## config.mk

```make
export PLATFORM = ihp-sg13g2
export DESIGN_NAME = imem_loader_flat
export DESIGN_NICKNAME = d
export VERILOG_FILES = /design/src/rtl/imem_loader_pkg.sv /design/src/rtl/imem_loader_if.sv /design/src/rtl/loader_word_packer.sv /design/src/rtl/imem_loader.sv /design/src/flat_wrapper.sv
export SDC_FILE = /design/constraint.sdc
export NUM_CORES = 1
export LEC_CHECK = 0
export ABC_CLOCK_PERIOD_IN_PS = 1800
export BUFFER_PORTS_ARGS = -buffer_cell sg13g2_buf_2
export CAP_MARGIN = 40
export CORE_ASPECT_RATIO = 2
export CORE_MARGIN = 17
export CORE_UTILIZATION = 50
export DETAILED_ROUTE_END_ITERATION = 7
export PLACE_DENSITY = 0.71
export SYNTH_ARGS = -nofsm -noshare
export SYNTH_HDL_FRONTEND = slang
export SYNTH_SLANG_ARGS = --single-unit
```

## constraint.sdc

```tcl
create_clock -name clk -period 1.8 [get_ports clk]
set_clock_uncertainty 0.1 [all_clocks]
set_input_delay 0.18 -clock clk [delete_from_list [all_inputs] [get_ports clk]]
set_output_delay 0.18 -clock clk [all_outputs]
set_load 0.005 [all_outputs]
```

## src/rtl/imem_loader_pkg.sv

```systemverilog
// Shared types and constants for the boot-time instruction-memory loader.
package imem_loader_pkg;

  localparam logic [7:0] SYNC_BYTE = 8'hA5;
  localparam int         CNT_W     = 16;

  typedef enum logic [2:0] {
    ST_IDLE,
    ST_CNT_LO,
    ST_CNT_HI,
    ST_DATA,
    ST_CSUM,
    ST_DONE,
    ST_ERR
  } state_t;

endpackage

```

## src/rtl/imem_loader_if.sv

```systemverilog
// Byte-stream input and instruction-memory write bus of the loader.
// rx handshake: a byte transfers on the rising edge where rx_valid && rx_ready are
// both high; rx_data must be stable while rx_valid is high, at most one byte per cycle.
interface imem_loader_if #(
  parameter int ADDR_W = 8
);

  logic              rx_valid;
  logic [7:0]        rx_data;
  logic              rx_ready;
  logic              imem_we;
  logic [ADDR_W-1:0] imem_waddr;
  logic [31:0]       imem_wdata;

  // master: stream source and memory; slave: the loader
  modport master (
    output rx_valid, rx_data,
    input  rx_ready, imem_we, imem_waddr, imem_wdata
  );

  modport slave (
    input  rx_valid, rx_data,
    output rx_ready, imem_we, imem_waddr, imem_wdata
  );

endinterface

```

## src/rtl/loader_word_packer.sv

```systemverilog
// Packs accepted data bytes little-endian into 32-bit words and pulses word_we
// for one cycle after the fourth byte; word holds until the next completed word.
module loader_word_packer (
  input  logic        clk,
  input  logic        rst,
  input  logic        clr,
  input  logic        byte_en,
  input  logic [7:0]  byte_in,
  output logic        last_lane,
  output logic        word_we,
  output logic [31:0] word
);

  logic [1:0]  lane;
  logic [23:0] sr;

  assign last_lane = (lane == 2'd3);

  always_ff @(posedge clk or negedge rst) begin
    if (!rst) begin
      lane    <= 2'd0;
      sr      <= 24'd0;
      word_we <= 1'b0;
      word    <= 32'd0;
    end else begin
      word_we <= 1'b0;
      if (clr) begin
        lane <= 2'd0;
      end else if (byte_en) begin
        lane <= lane + 2'd1;
        // Newest byte enters at the top so byte 0 ends up in word[7:0]
        if (last_lane) begin
          word    <= {byte_in, sr};
          word_we <= 1'b1;
        end else begin
          sr <= {byte_in, sr[23:8]};
        end
      end
    end
  end

endmodule

```

## src/rtl/imem_loader.sv

```systemverilog
// Frame parser, checksum and sequential instruction-memory writer; holds the
// core in reset until a checksum-valid image has been fully written.
module imem_loader
  import imem_loader_pkg::*;
#(
  parameter int ADDR_W = 8
) (
  input  logic          clk,
  input  logic          rst,
  imem_loader_if.slave  bus,
  output logic          core_rst,
  output logic          done,
  output logic          err,
  output state_t        dbg_state
);

  // Largest legal word count is a completely full memory
  localparam logic [CNT_W:0]   MAX_WORDS = {{CNT_W{1'b0}}, 1'b1} << ADDR_W;
  localparam logic [CNT_W-1:0] ONE       = {{(CNT_W-1){1'b0}}, 1'b1};

  state_t            state, state_nxt;
  logic              accept;
  logic              data_en;
  logic              restart;
  logic [7:0]        cnt_lo;
  logic [CNT_W-1:0]  cnt_full;
  logic [CNT_W-1:0]  n_words;
  logic [CNT_W-1:0]  widx;
  logic [7:0]        sum;
  logic [ADDR_W-1:0] waddr;
  logic              last_lane;
  logic              word_we;
  logic [31:0]       word;

  assign bus.rx_ready = (state != ST_DONE);
  assign accept       = bus.rx_valid && bus.rx_ready;
  assign cnt_full     = {bus.rx_data, cnt_lo};

  always_ff @(posedge clk or negedge rst) begin
    if (!rst) state <= ST_IDLE;
    else      state <= state_nxt;
  end

  always_comb begin
    state_nxt = state;
    data_en   = 1'b0;
    restart   = 1'b0;
    if (accept) begin
      case (state)
        ST_IDLE, ST_ERR: begin
          if (bus.rx_data == SYNC_BYTE) begin
            state_nxt = ST_CNT_LO;
            restart   = 1'b1;
          end
        end
        ST_CNT_LO: state_nxt = ST_CNT_HI;
        ST_CNT_HI: begin
          if ({1'b0, cnt_full} > MAX_WORDS) state_nxt = ST_ERR;
          else if (cnt_full == '0)          state_nxt = ST_CSUM;
          else                              state_nxt = ST_DATA;
        end
        ST_DATA: begin
          data_en = 1'b1;
          if (last_lane && ((widx + ONE) == n_words)) state_nxt = ST_CSUM;
        end
        ST_CSUM: state_nxt = (bus.rx_data == sum) ? ST_DONE : ST_ERR;
        default: state_nxt = state;
      endcase
    end
  end

  always_ff @(posedge clk or negedge rst) begin
    if (!rst) begin
      cnt_lo  <= 8'd0;
      n_words <= '0;
      widx    <= '0;
      sum     <= 8'd0;
      waddr   <= '0;
    end else begin
      if (restart) begin
        sum  <= 8'd0;
        widx <= '0;
      end
      if (accept && state == ST_CNT_LO) cnt_lo  <= bus.rx_data;
      if (accept && state == ST_CNT_HI) n_words <= cnt_full;
      if (data_en) begin
        sum <= sum + bus.rx_data;
        // Address is registered alongside the packer's word so both appear with imem_we
        if (last_lane) begin
          waddr <= widx[ADDR_W-1:0];
          widx  <= widx + ONE;
        end
      end
    end
  end

  loader_word_packer u_packer (
    .clk       (clk),
    .rst       (rst),
    .clr       (restart),
    .byte_en   (data_en),
    .byte_in   (bus.rx_data),
    .last_lane (last_lane),
    .word_we   (word_we),
    .word      (word)
  );

  assign bus.imem_we    = word_we;
  assign bus.imem_waddr = waddr;
  assign bus.imem_wdata = word;
  assign done           = (state == ST_DONE);
  assign err            = (state == ST_ERR);
  assign core_rst       = (state != ST_DONE);
  assign dbg_state      = state;

endmodule

```

## src/flat_wrapper.sv

```systemverilog
// flat-port wrapper written by rule: the top's interface ports become plain ports
module imem_loader_flat import imem_loader_pkg::*;
#(
  parameter int ADDR_W = 8
)
  (clk, rst, core_rst, done, err, dbg_state, bus_rx_valid, bus_rx_data, bus_rx_ready, bus_imem_we, bus_imem_waddr, bus_imem_wdata);
  imem_loader_if #(.ADDR_W(ADDR_W)) bus_i ();
  input  logic clk;
  input  logic rst;
  output logic core_rst;
  output logic done;
  output logic err;
  output state_t dbg_state;
  input wire logic [$bits(bus_i.rx_valid)-1:0] bus_rx_valid;
  input wire logic [$bits(bus_i.rx_data)-1:0] bus_rx_data;
  output wire logic [$bits(bus_i.rx_ready)-1:0] bus_rx_ready;
  output wire logic [$bits(bus_i.imem_we)-1:0] bus_imem_we;
  output wire logic [$bits(bus_i.imem_waddr)-1:0] bus_imem_waddr;
  output wire logic [$bits(bus_i.imem_wdata)-1:0] bus_imem_wdata;
  assign bus_i.rx_valid = bus_rx_valid;
  assign bus_i.rx_data = bus_rx_data;
  assign bus_rx_ready = bus_i.rx_ready;
  assign bus_imem_we = bus_i.imem_we;
  assign bus_imem_waddr = bus_i.imem_waddr;
  assign bus_imem_wdata = bus_i.imem_wdata;
  imem_loader #(.ADDR_W(ADDR_W)) u_core (.clk(clk), .rst(rst), .bus(bus_i), .core_rst(core_rst), .done(done), .err(err), .dbg_state(dbg_state));
endmodule
```

==> flow_metrics.py, run 1 <==
metrics = {
    "cts": {
        "clockBufferDepth": 3,
        "root_buffer": "buf_8",
        "clk_latency_ps": 370,
        "cts.sinks": 118,
        "cts_max_level": 5,
        "clk_pin_slew_ps": 20,
        "cts_tree": "built",
        "cts_buffers": 49,
    },
    "floorplan": {
        "die_area_mm2": 0.03315,
        "fp.dieW_um": 137.5,
        "row_count": 54,
        "n_tap_cell": 0,
        "start_util_pct": 50.88,
        "io-pin-count": 59,
        "core_mm2": 0.02107,
        "die_h_um": 241.1,
    },
    "yosys": {
        "synth_top_area_share_pct": 53.94,
        "yosysWarnings": 1,
        "synth-simple-area-share_pct": 12.63,
        "synthXorXnorAreaFrac_pct": 4.063,
        "yosysSeqAreaShare_pct": 53.94,
        "synth-seq-cells": 118,
        "synth_flop_cell": "dfrbpq_1",
        "netlist-cell-type-count": 33,
        "yosysTopAreaCell": "dfrbpq_1",
        "synth_compound_area_share_pct": 8.192,
        "netlist_instances": 540,
        "syn-cell-area_mm2": 0.01072,
        "syn_nets": 551,
        "synthMuxAreaShare_pct": 15.07,
        "synth_comb_area_leader": "multiplexers",
        "synth.avg_cell_area_um2": 19.85,
        "synthTopCellsByArea": "dfrbpq_1, mux2_1, o21ai_1",
    },
    "setup_path": {
        "path_common_cell": "nor2b_1",
        "crit_buf_inv": 2,
        "rr_worst_depth": 10,
        "crit_required_ps": 1910,
        "crit_type": "reg -> reg",
        "critPathCaptureType": "register",
        "crit_chain": "nand4_1, buf_2, nor4_2, buf_1, nor2b_1, nor4_1, a21o_1, and4_1, nor2b_1, a221oi_1",
        "r2r-end": "u_core.dbg_state[2]",
        "rrSetupSlack_ps": 90,
        "critPathTopFamily": "simple AND/OR/NAND/NOR gates",
        "start_kind": "register",
        "cp_max_fo": 5,
        "r2r_start": "u_core.widx[9]",
        "cp_slowest_cell": "dfrbpq_1",
        "critPathArrivalTime_ps": 1820,
        "critPathMaxStageDelay_ps": 220,
    },
    "route": {
        "firstDrtPassIters": 4,
        "wl_per_cell_um": 29.42,
        "vias_per_cell": 6.532,
        "vias": 4520,
        "routed_wl_um": 20360,
        "drtAntennaViolNets": 0,
        "route.detailed.drc": 0,
        "drt_iter0_drc": 319,
    },
    "place": {
        "portBuffers": 58,
        "post-dp-hpwl_um": 15220,
        "place_congestion": 0.5103,
    },
    "hold_path": {
        "hold_depth": 4,
        "min_to": "u_core.dbg_state[1]",
        "hold_path.class": "in -> reg",
        "min_from": "bus_rx_valid",
    },
    "cells_and_area": {
        "n_antenna_cell": 0,
        "fin_nets": 695,
        "area_delta_synth_final_pct": 20.42,
        "fill_cells": 1021,
        "multiInputGateArea_mm2": 0.004302,
        "final-seq-area_mm2": 0.005786,
        "drive_gt1_share_pct": 19.08,
    },
    "timing": {
        "fin_worst_hold_slack_ps": 14.61,
        "slew_viol_final": 0,
        "slew_headroom_pct": 86.97,
        "drv_fanout": 1,
        "fin_crit_sh_pct": 95.23,
        "fmax_ghz": 0.5834,
        "setup_viol_count_final": 0,
        "period_needed_ps": 1714,
        "rsz0062_at_grt": "yes",
        "finalHoldViolations": 0,
        "tightest_slew_ps": 326.6,
    },
    "status": {
        "outcome": "complete, but fails checks",
        "violations": "fanout limit",
    },
    "power": {
        "p_leak_nw": 615.0,
        "peakVddDrop_uv": 8064,
        "power-per-cell-area_mw_per_mm2": 873.5,
        "total_power_mw": 11.27,
    },
    "grt": {
        "grtUsagemetal3_pct": 10.42,
        "track_usage_pct": 8.692,
        "use_metal2_pct": 25.49,
        "grt_max_degree": 17,
        "top_usage_layer": "Metal2",
        "grt_use_metal4_pct": 1.059,
        "grt_pass1_wl_um": 31970,
        "grt-ovfl-total": 0,
        "grt_pass1_vias": 4567,
        "grt_antenna_before_repair": 0,
    },
    "job": {
        "maxCapViolations": 0,
    },
}
worst max-delay path by stage:
stage,start,end,slack (ps),cells after the start
final,u_core.widx[9],u_core.dbg_state[2],90,10
after global routing,u_core.widx[2],u_core.dbg_state[2],-10,10
after CTS,u_core.widx[9],u_core.dbg_state[2],40,8
after detailed placement,u_core.widx[2],u_core.dbg_state[2],-9,9
after global placement,u_core.widx[2],u_core.dbg_state[1],110,9
after floorplan,u_core.widx[2],u_core.dbg_state[1],210,10
tightest hold or removal path: cells and delay by family:
kind                   cells  cell delay, ps
and+or+nand+nor            1              40
buffers and inverters      1              90
AOI/OAI and AO/OA          2             110
cell usage after synthesis, types with 2 or more instances:
cell type and number:
dfrbpq_1 118, buf_2 10, buf_1 22, and2_1 4, buf_4 3, a22oi_1 5, nor4_2 3, nand2_1 37
inv_2 2, a21oi_1 22, a21o_1 7, nand2b_1 12, nor2b_1 8, nand3_1 7, xor2_1 11, a221oi_1 5
buf_8 11, or2_1 6, inv_1 16, and4_1 2, nor2_1 33, xnor2_1 19, nand3b_1 4, nand4_1 13
o21ai_1 51, nor3_2 2, mux2_1 89, nor4_1 7, nor3_1 7
final cells by class:
class                      instances  area share (%)
multi-input combinational        358           33.33
inverter                          18          0.7873
clock buffer                      49           11.65
clock inverter                    10          0.4218
timing repair buffer             139           8.970
sequential                       118           44.83
through the flow:
stage	cells	util, %	setup TNS (ps)	setup slack, ps	cell area [um2]
finish	692	61.27	0	85.91	12910
global route	692	61.27	-11.58	-10.55	12910
CTS	687	60.99	0	44.91	12850
detailed placement	626	53.38	-8.536	-8.536	11240
global placement	626	53.38	0	108.7	11240
floorplan	540	-	0	208.1	10720
cells in the final DEF (no fill, tap or decap), types with 2 or more instances in the layout:
master and instances:
o21ai_1 51, dfrbpq_1 115, buf_1 71, and2_1 4, inv_2 2, buf_8 33, buf_16 16, buf_2 64
nor4_1 6, dlygate4sd3_1 2, inv_1 26, nand3_1 7, nand2_1 36, a22oi_1 5, xnor2_1 19, buf_4 2
nand3b_1 4, xor2_1 11, nor3_1 7, a21o_1 7, dfrbpq_2 3, or2_1 6, nand2b_1 12, a21oi_1 22
a221oi_1 5, nor2b_1 8, nor4_2 4, nand4_1 13, nand2_2 2, nor3_2 2, nor2_1 32, mux2_1 89
flip-flops by register name, summed over array words and instances (netlist names):
signal and flops:
u_core.cnt_lo 8, u_core.u_packer.lane 2, u_core.u_packer.sr 24, u_core.sum 8
u_core.dbg_state 3, u_core.bus.imem_waddr 8, u_core.u_packer.word 32, u_core.widx 16
u_core.u_packer.word_we 1, u_core.n_words 16
power by group:
| group | total [mW] | internal, mW | switching (mW) |
|---|---|---|---|
| logic | 2.13 | 1.17 | 0.959 |
| clock network | 3.67 | 2.64 | 1.02 |
| registers | 5.48 | 4.96 | 0.512 |
logic make-up after synthesis:
logic type | count (synthesis)
compound gates | 90
xor+xnor | 30
buf+inv | 64
flops | 118
mux | 89
simple gates | 149
layer usage:
metal   share of wire (%)  wire length (um)  up-vias
Metal3                 36              7254      162
Metal5              0.025                 5        -
Metal1                  -                 -     2268
Metal4                6.0              1213        2
Metal2                 58             11890     2088
repair_timing:
action	CTS	global route
hold buffers	2	0
gates resized for setup	2	7
endpoints found under the setup margin	2	3
endpoints found under the hold margin	2	0
pin swaps	2	7
setup buffers	0	5
Note: power is estimated with default switching activity, not from simulation.
==> run 2: changes to the inputs <==
SETUP_SLACK_MARGIN = 0.5   (was not set)
SYNTH_HIERARCHICAL = 1   (was not set)
==> run 2 against run 1 <==
  * The flow still finishes with violations (fanout limit)
  * Die area up 1.8%
  * Design area up 9.2%
  * Synthesized area up 2.2%
  * Cell count up 10%
  * Flip-flop and latch count unchanged
  * Clock-buffer cell count unchanged
  * Routed wire length up 6.7%
  * Register-to-register slack better by 140 ps
  * Critical path depth down 2
  * Hold slack better by 69 ps
  * Synthesized cell count up 3.3%
  * Critical path type unchanged
  * Largest cell class unchanged
  * Largest power group unchanged
  * Highest routed layer is now Metal4
==> flow_metrics.py, run 2 <==
metrics = {
    "setup_path": {
        "crit_required_ps": 1930,
        "cp_max_fo": 4,
        "crit_type": "reg -> reg",
        "critPathCaptureType": "register",
        "critPathArrivalTime_ps": 1700,
        "start_kind": "register",
    },
    "timing": {
        "setup_viol_count_final": 0,
        "drv_fanout": 1,
        "fmax_ghz": 0.6362,
        "finalHoldViolations": 0,
        "tightest_slew_ps": 377.6,
        "rsz0062_at_grt": "yes",
        "period_needed_ps": 1572,
        "slew_viol_final": 0,
        "slew_headroom_pct": 84.94,
        "setup_ws_ps": 228.1,
        "tns_ps": 0,
        "fin_crit_sh_pct": 87.33,
    },
    "route": {
        "wl_per_cell_um": 28.43,
        "routed_wl_um": 21720,
        "vias_per_cell": 6.389,
        "route.detailed.drc": 0,
        "drt_iter0_drc": 269,
        "vias": 4881,
        "firstDrtPassIters": 4,
        "drtAntennaViolNets": 0,
    },
    "place": {
        "portBuffers": 58,
        "pre_cts_ws_ps": 67.67,
        "placed_area_mm2": 0.01145,
        "dp.cells": 642,
        "post-dp-hpwl_um": 15500,
        "place_congestion": 0.5012,
    },
    "yosys": {
        "syn_nets": 569,
        "synthTopCellsByArea": "dfrbpq_1, mux2_1, o21ai_1",
        "syn-cell-area_mm2": 0.01095,
        "synth_most_common_cell": "dfrbpq_1",
        "synthXorXnorAreaFrac_pct": 3.976,
        "synth_top_area_share_pct": 52.78,
        "netlist-cell-type-count": 38,
        "synthTopCellsByCount": "dfrbpq_1, mux2_1, o21ai_1",
        "synth_comb_area_leader": "simple AND/OR/NAND/NOR gates",
        "synth-simple-area-share_pct": 14.39,
        "synth_flop_cell": "dfrbpq_1",
        "netlist_instances": 558,
        "synth.avg_cell_area_um2": 19.63,
        "yosysSeqAreaShare_pct": 52.78,
        "synthMuxAreaShare_pct": 14.31,
        "synth_compound_area_share_pct": 7.883,
        "yosysTopAreaCell": "dfrbpq_1",
        "synth-seq-cells": 118,
        "yosysWarnings": 5,
    },
    "cts": {
        "cts_max_level": 5,
        "clk_latency_ps": 360,
        "clk_pin_slew_ps": 20,
        "cts.sinks": 118,
        "cts_buffers": 49,
        "clockBufferDepth": 3,
        "root_buffer": "buf_8",
        "cts_tree": "built",
    },
    "floorplan": {
        "io-pin-count": 59,
        "n_tap_cell": 0,
        "die_area_mm2": 0.03374,
        "fp.dieW_um": 138.7,
        "die_h_um": 243.3,
        "start_util_pct": 51.52,
        "core_mm2": 0.02126,
        "row_count": 54,
    },
    "cells_and_area": {
        "n_antenna_cell": 0,
        "fin_nets": 767,
        "reg_top3": "u_core/u_packer/word: 32 flops, u_core/u_packer/sr: 24 flops",
        "final_area_mm2": 0.01409,
        "mostFrequentLayoutCells": "dfrbpq_1, buf_1, mux2_1",
        "layout_commonest_cell": "dfrbpq_1",
        "area_delta_synth_final_pct": 28.67,
        "top_register": "u_core/u_packer/word",
        "largest_register_ff_count": 32,
        "stdcell_count": 764,
        "drive_gt1_share_pct": 27.09,
    },
    "grt": {
        "grt-ovfl-total": 0,
        "grt_pass1_wl_um": 32880,
        "track_usage_pct": 8.724,
        "grt_max_degree": 17,
        "grt_antenna_before_repair": 0,
        "grt_pass1_vias": 4650,
    },
    "power": {
        "peakVddDrop_uv": 7238,
        "p_leak_nw": 574.7,
        "power-per-cell-area_mw_per_mm2": 873.3,
    },
    "status": {
        "violations": "fanout limit",
        "outcome": "complete, but fails checks",
    },
    "hold_path": {
        "hold_path.class": "in -> reg",
    },
    "job": {
        "maxCapViolations": 0,
    },
}
## run 2: worst max-delay path: stages, from the launching register on
cell and delay (ps):
dfrbpq_2 190, nand4_1 120, buf_4 120, nor3_2 80
and3_1 150, mux2_1 170, or4_1 250, nor4_2 160
o21ai_1 100
## run 2: cell families after synthesis
family,after synthesis
xor+xnor,30
buf+inv,68
compound gates,88
simple gates,168
flops,118
mux,86
## run 2: area by class of cell
type / instances / area (um2)
clock buffer: 49 / 1504
clock inverter: 10 / 54.43
fill: 977 / 7167
inverter: 22 / 141.5
multi-input combinational: 372 / 4556
sequential: 118 / 5804
timing repair buffer: 193 / 2034
## run 2: per-layer routing
| metal | global-route usage (%) | wire (um) | vias up |
|---|---|---|---|
| Metal1 | - | - | 2444 |
| Metal2 | 25.48 | 12710 | 2234 |
| Metal3 | 10.89 | 7677 | 203 |
| Metal4 | 0.5415 | 1339 | 0 |
| Metal5 | 0 | 0 | - |
## run 2: per-stage QoR
step           power [mW]  utilization, %  hold WS (ps)
6_report            12.31           66.29         83.41
5_1_grt             12.85           66.29         74.41
4_1_cts             11.96           63.05         57.72
3_5_place_dp        8.099           53.87         175.7
3_3_place_gp        7.971           53.87         171.8
2_1_floorplan       7.390               -         170.2
## run 2: where the power goes
group	internal, mW	switching (mW)
combinational	1.74	1.22
clock	2.64	1.04
sequential	5.10	0.559
## run 2: repair_timing
action,in CTS,in global routing
setup buffers,24,35
setup endpoints to repair,94,87
pin swaps,25,30
gates resized for setup,33,63
hold buffers,4,0
endpoints found under the hold margin,6,0
## run 2: path summary, 6_finish.rpt
| kind | start | endpoint | slack (ps) | cells past startpoint |
|---|---|---|---|---|
| max | u_core/widx[2] | u_core/dbg_state[1] | 230 | 8 |
| min | bus_rx_data[2] | u_core/u_packer/word[26] | 80 | 3 |
| max reg2reg | u_core/widx[2] | u_core/dbg_state[1] | 230 | 8 |
| min reg2reg | u_core/bus.imem_waddr[4] | u_core/bus.imem_waddr[4] | 180 | 2 |
| max in group asynchronous | rst | u_core/bus.imem_waddr[1] | 730 | 4 |
| min in group asynchronous | rst | u_core/sum[0] | 340 | 2 |
==> run 3: changes to the inputs <==
CTS_BUF_LIST = sg13g2_buf_16   (was not set)
==> run 3 against run 2 <==
  * The flow still finishes with violations (fanout limit)
  * Sequential power hardly changed
  * Worst setup slack worse by 69 ps
  * Global-route usage is 0.063 points higher
  * Combinational power is 4% higher
  * Design area is 5.4% higher
  * Non-clock buffer count is 2 higher
  * Power is 14% higher
==> flow_metrics.py, run 3 (synthesis results as in run 2) <==
metrics = {
    "timing": {
        "setup_viol_count_final": 0,
        "drv_fanout": 1,
        "slew_viol_final": 0,
        "fmax_ghz": 0.6096,
        "rsz0062_at_grt": "yes",
        "slew_headroom_pct": 84.56,
        "fin_crit_sh_pct": 91.14,
        "setup_ws_ps": 159.5,
        "finalHoldViolations": 0,
        "tightest_slew_ps": 387.1,
        "tns_ps": 0,
        "period_needed_ps": 1641,
    },
    "power": {
        "p_leak_nw": 556.8,
        "pwr-share-comb_pct": 22.1,
        "swShare_pct": 22.54,
        "p_int_mw": 10.85,
        "power-per-cell-area_mw_per_mm2": 943.3,
        "pwr-share-seq_pct": 40.6,
        "p_switching_mw": 3.158,
        "power.share.clock_pct": 37.3,
        "peakVddDrop_uv": 6312,
    },
    "place": {
        "place_congestion": 0.5012,
        "placed_area_mm2": 0.01145,
        "pre_cts_ws_ps": 67.67,
        "dp.cells": 642,
        "post-dp-hpwl_um": 15500,
        "portBuffers": 58,
    },
    "floorplan": {
        "die_h_um": 243.3,
        "fp.dieW_um": 138.7,
        "die_area_mm2": 0.03374,
        "start_util_pct": 51.52,
        "n_tap_cell": 0,
        "io-pin-count": 59,
        "row_count": 54,
        "core_mm2": 0.02126,
    },
    "cts": {
        "cts_max_level": 5,
        "cts_tree": "built",
        "root_buffer": "buf_16",
        "clockBufferDepth": 3,
        "clk_pin_slew_ps": 20,
        "cts_buffers": 49,
        "clk_latency_ps": 280,
        "cts.sinks": 118,
    },
    "route": {
        "route.detailed.drc": 0,
        "vias_per_cell": 6.508,
        "drt_iter0_drc": 308,
        "wl_per_cell_um": 29.95,
        "vias": 4985,
        "routed_wl_um": 22940,
        "drtAntennaViolNets": 0,
        "firstDrtPassIters": 5,
    },
    "cells_and_area": {
        "area_delta_synth_final_pct": 35.60,
        "final_area_mm2": 0.01485,
        "reg_top3": "u_core/u_packer/word: 32 flops, u_core/u_packer/sr: 24 flops",
        "fin_nets": 769,
        "largest_register_ff_count": 32,
        "top_register": "u_core/u_packer/word",
        "fin_util_pct": 69.86,
        "drive_gt1_share_pct": 26.63,
        "stdcell_count": 766,
        "n_antenna_cell": 0,
        "layout_commonest_cell": "dfrbpq_1",
        "mostFrequentLayoutCells": "dfrbpq_1, buf_1, mux2_1",
    },
    "setup_path": {
        "path_common_cell": "or4_1",
        "critPathArrivalTime_ps": 1700,
        "crit_required_ps": 1860,
        "critPathCaptureType": "register",
        "crit_chain": "nand4_1, buf_4, nor3_2, and3_1, mux2_1, or4_1, buf_1, or4_1, a21oi_2",
        "start_kind": "register",
        "crit_type": "reg -> reg",
        "critPathMaxStageDelay_ps": 260,
        "cp_max_fo": 4,
        "cp_slowest_cell": "or4_1",
    },
    "grt": {
        "grt_antenna_before_repair": 0,
        "grt_pass1_wl_um": 33070,
        "grt_pass1_vias": 4659,
        "track_usage_pct": 8.787,
        "grt_max_degree": 17,
        "grt-ovfl-total": 0,
    },
    "status": {
        "outcome": "complete, but fails checks",
        "violations": "fanout limit",
    },
    "hold_path": {
        "hold_path.class": "in -> reg",
    },
    "job": {
        "maxCapViolations": 0,
    },
}
run 3: changes by cell type in the layout (fill, tap and decap cells not counted), sizes merged:
cell         delta
buf             +6
dlygate4sd3     -4
run 3: worst paths after layout:
path	startpoint	to	slack (ps)	depth (start not counted)
setup reg to reg	u_core/widx[2]	u_core/dbg_state[2]	160	9
min in group asynchronous	rst	u_core/sum[0]	60	1
setup / recovery	u_core/widx[2]	u_core/dbg_state[2]	160	9
hold reg to reg	u_core/bus.imem_waddr[4]	u_core/bus.imem_waddr[4]	180	2
max in group asynchronous	rst	u_core/n_words[2]	970	3
hold / removal	bus_rx_data[7]	u_core/u_packer/sr[23]	40	2
run 3: per-layer routing:
layer / vias to the layer above / wire length (um) / track usage [%]
Metal1: 2450 / - / -
Metal2: 2291 / 13490 / 25.59
Metal3: 244 / 7970 / 11.11
Metal4: 0 / 1481 / 0.4304
Metal5: - / 0 / 0
run 3: area by class of cell:
class | count | area (um2)
multi-input cells | 372 | 4547
fillers | 888 | 6408
inverters | 22 | 147.0
flip-flops and latches | 118 | 5804
clock inverters | 10 | 54.43
clock buffers | 49 | 2223
repair buffers | 195 | 2077
run 3: power groups by stage:
stage               clock, mW  combinational, mW  sequential [mW]
detailed placement          0               2.43             5.67
global route             5.40               3.35             5.79
finish                   5.23               3.10             5.69
global placement            0               2.33             5.64
floorplan                   0               1.94             5.45
CTS                      5.24               2.58             5.67
run 3: through the flow:
| stage | total power [mW] | hold slack, ps |
|---|---|---|
| after CTS | 13.49 | 30.27 |
| final | 14.01 | 41.23 |
| after detailed placement | 8.099 | 175.7 |
| after global placement | 7.971 | 171.8 |
| after global routing | 14.54 | 33.56 |
| after floorplan | 7.390 | 170.2 |
run 3: what timing repair did:
item	CTS	global route
setup buffers	23	42
endpoints found under the setup margin	92	92
hold buffers	0	0
pin swaps	29	31
gates resized for setup	33	66
run 3: critical path: cells and delay by family (launching register included):
| family | cells | cell delay [ps] |
|---|---|---|
| and+or+nand+nor | 5 | 780 |
| buffers and inverters | 2 | 210 |
| DFF | 1 | 190 |
| muxes | 1 | 170 |
| AOI/OAI and AO/OA | 1 | 60 |
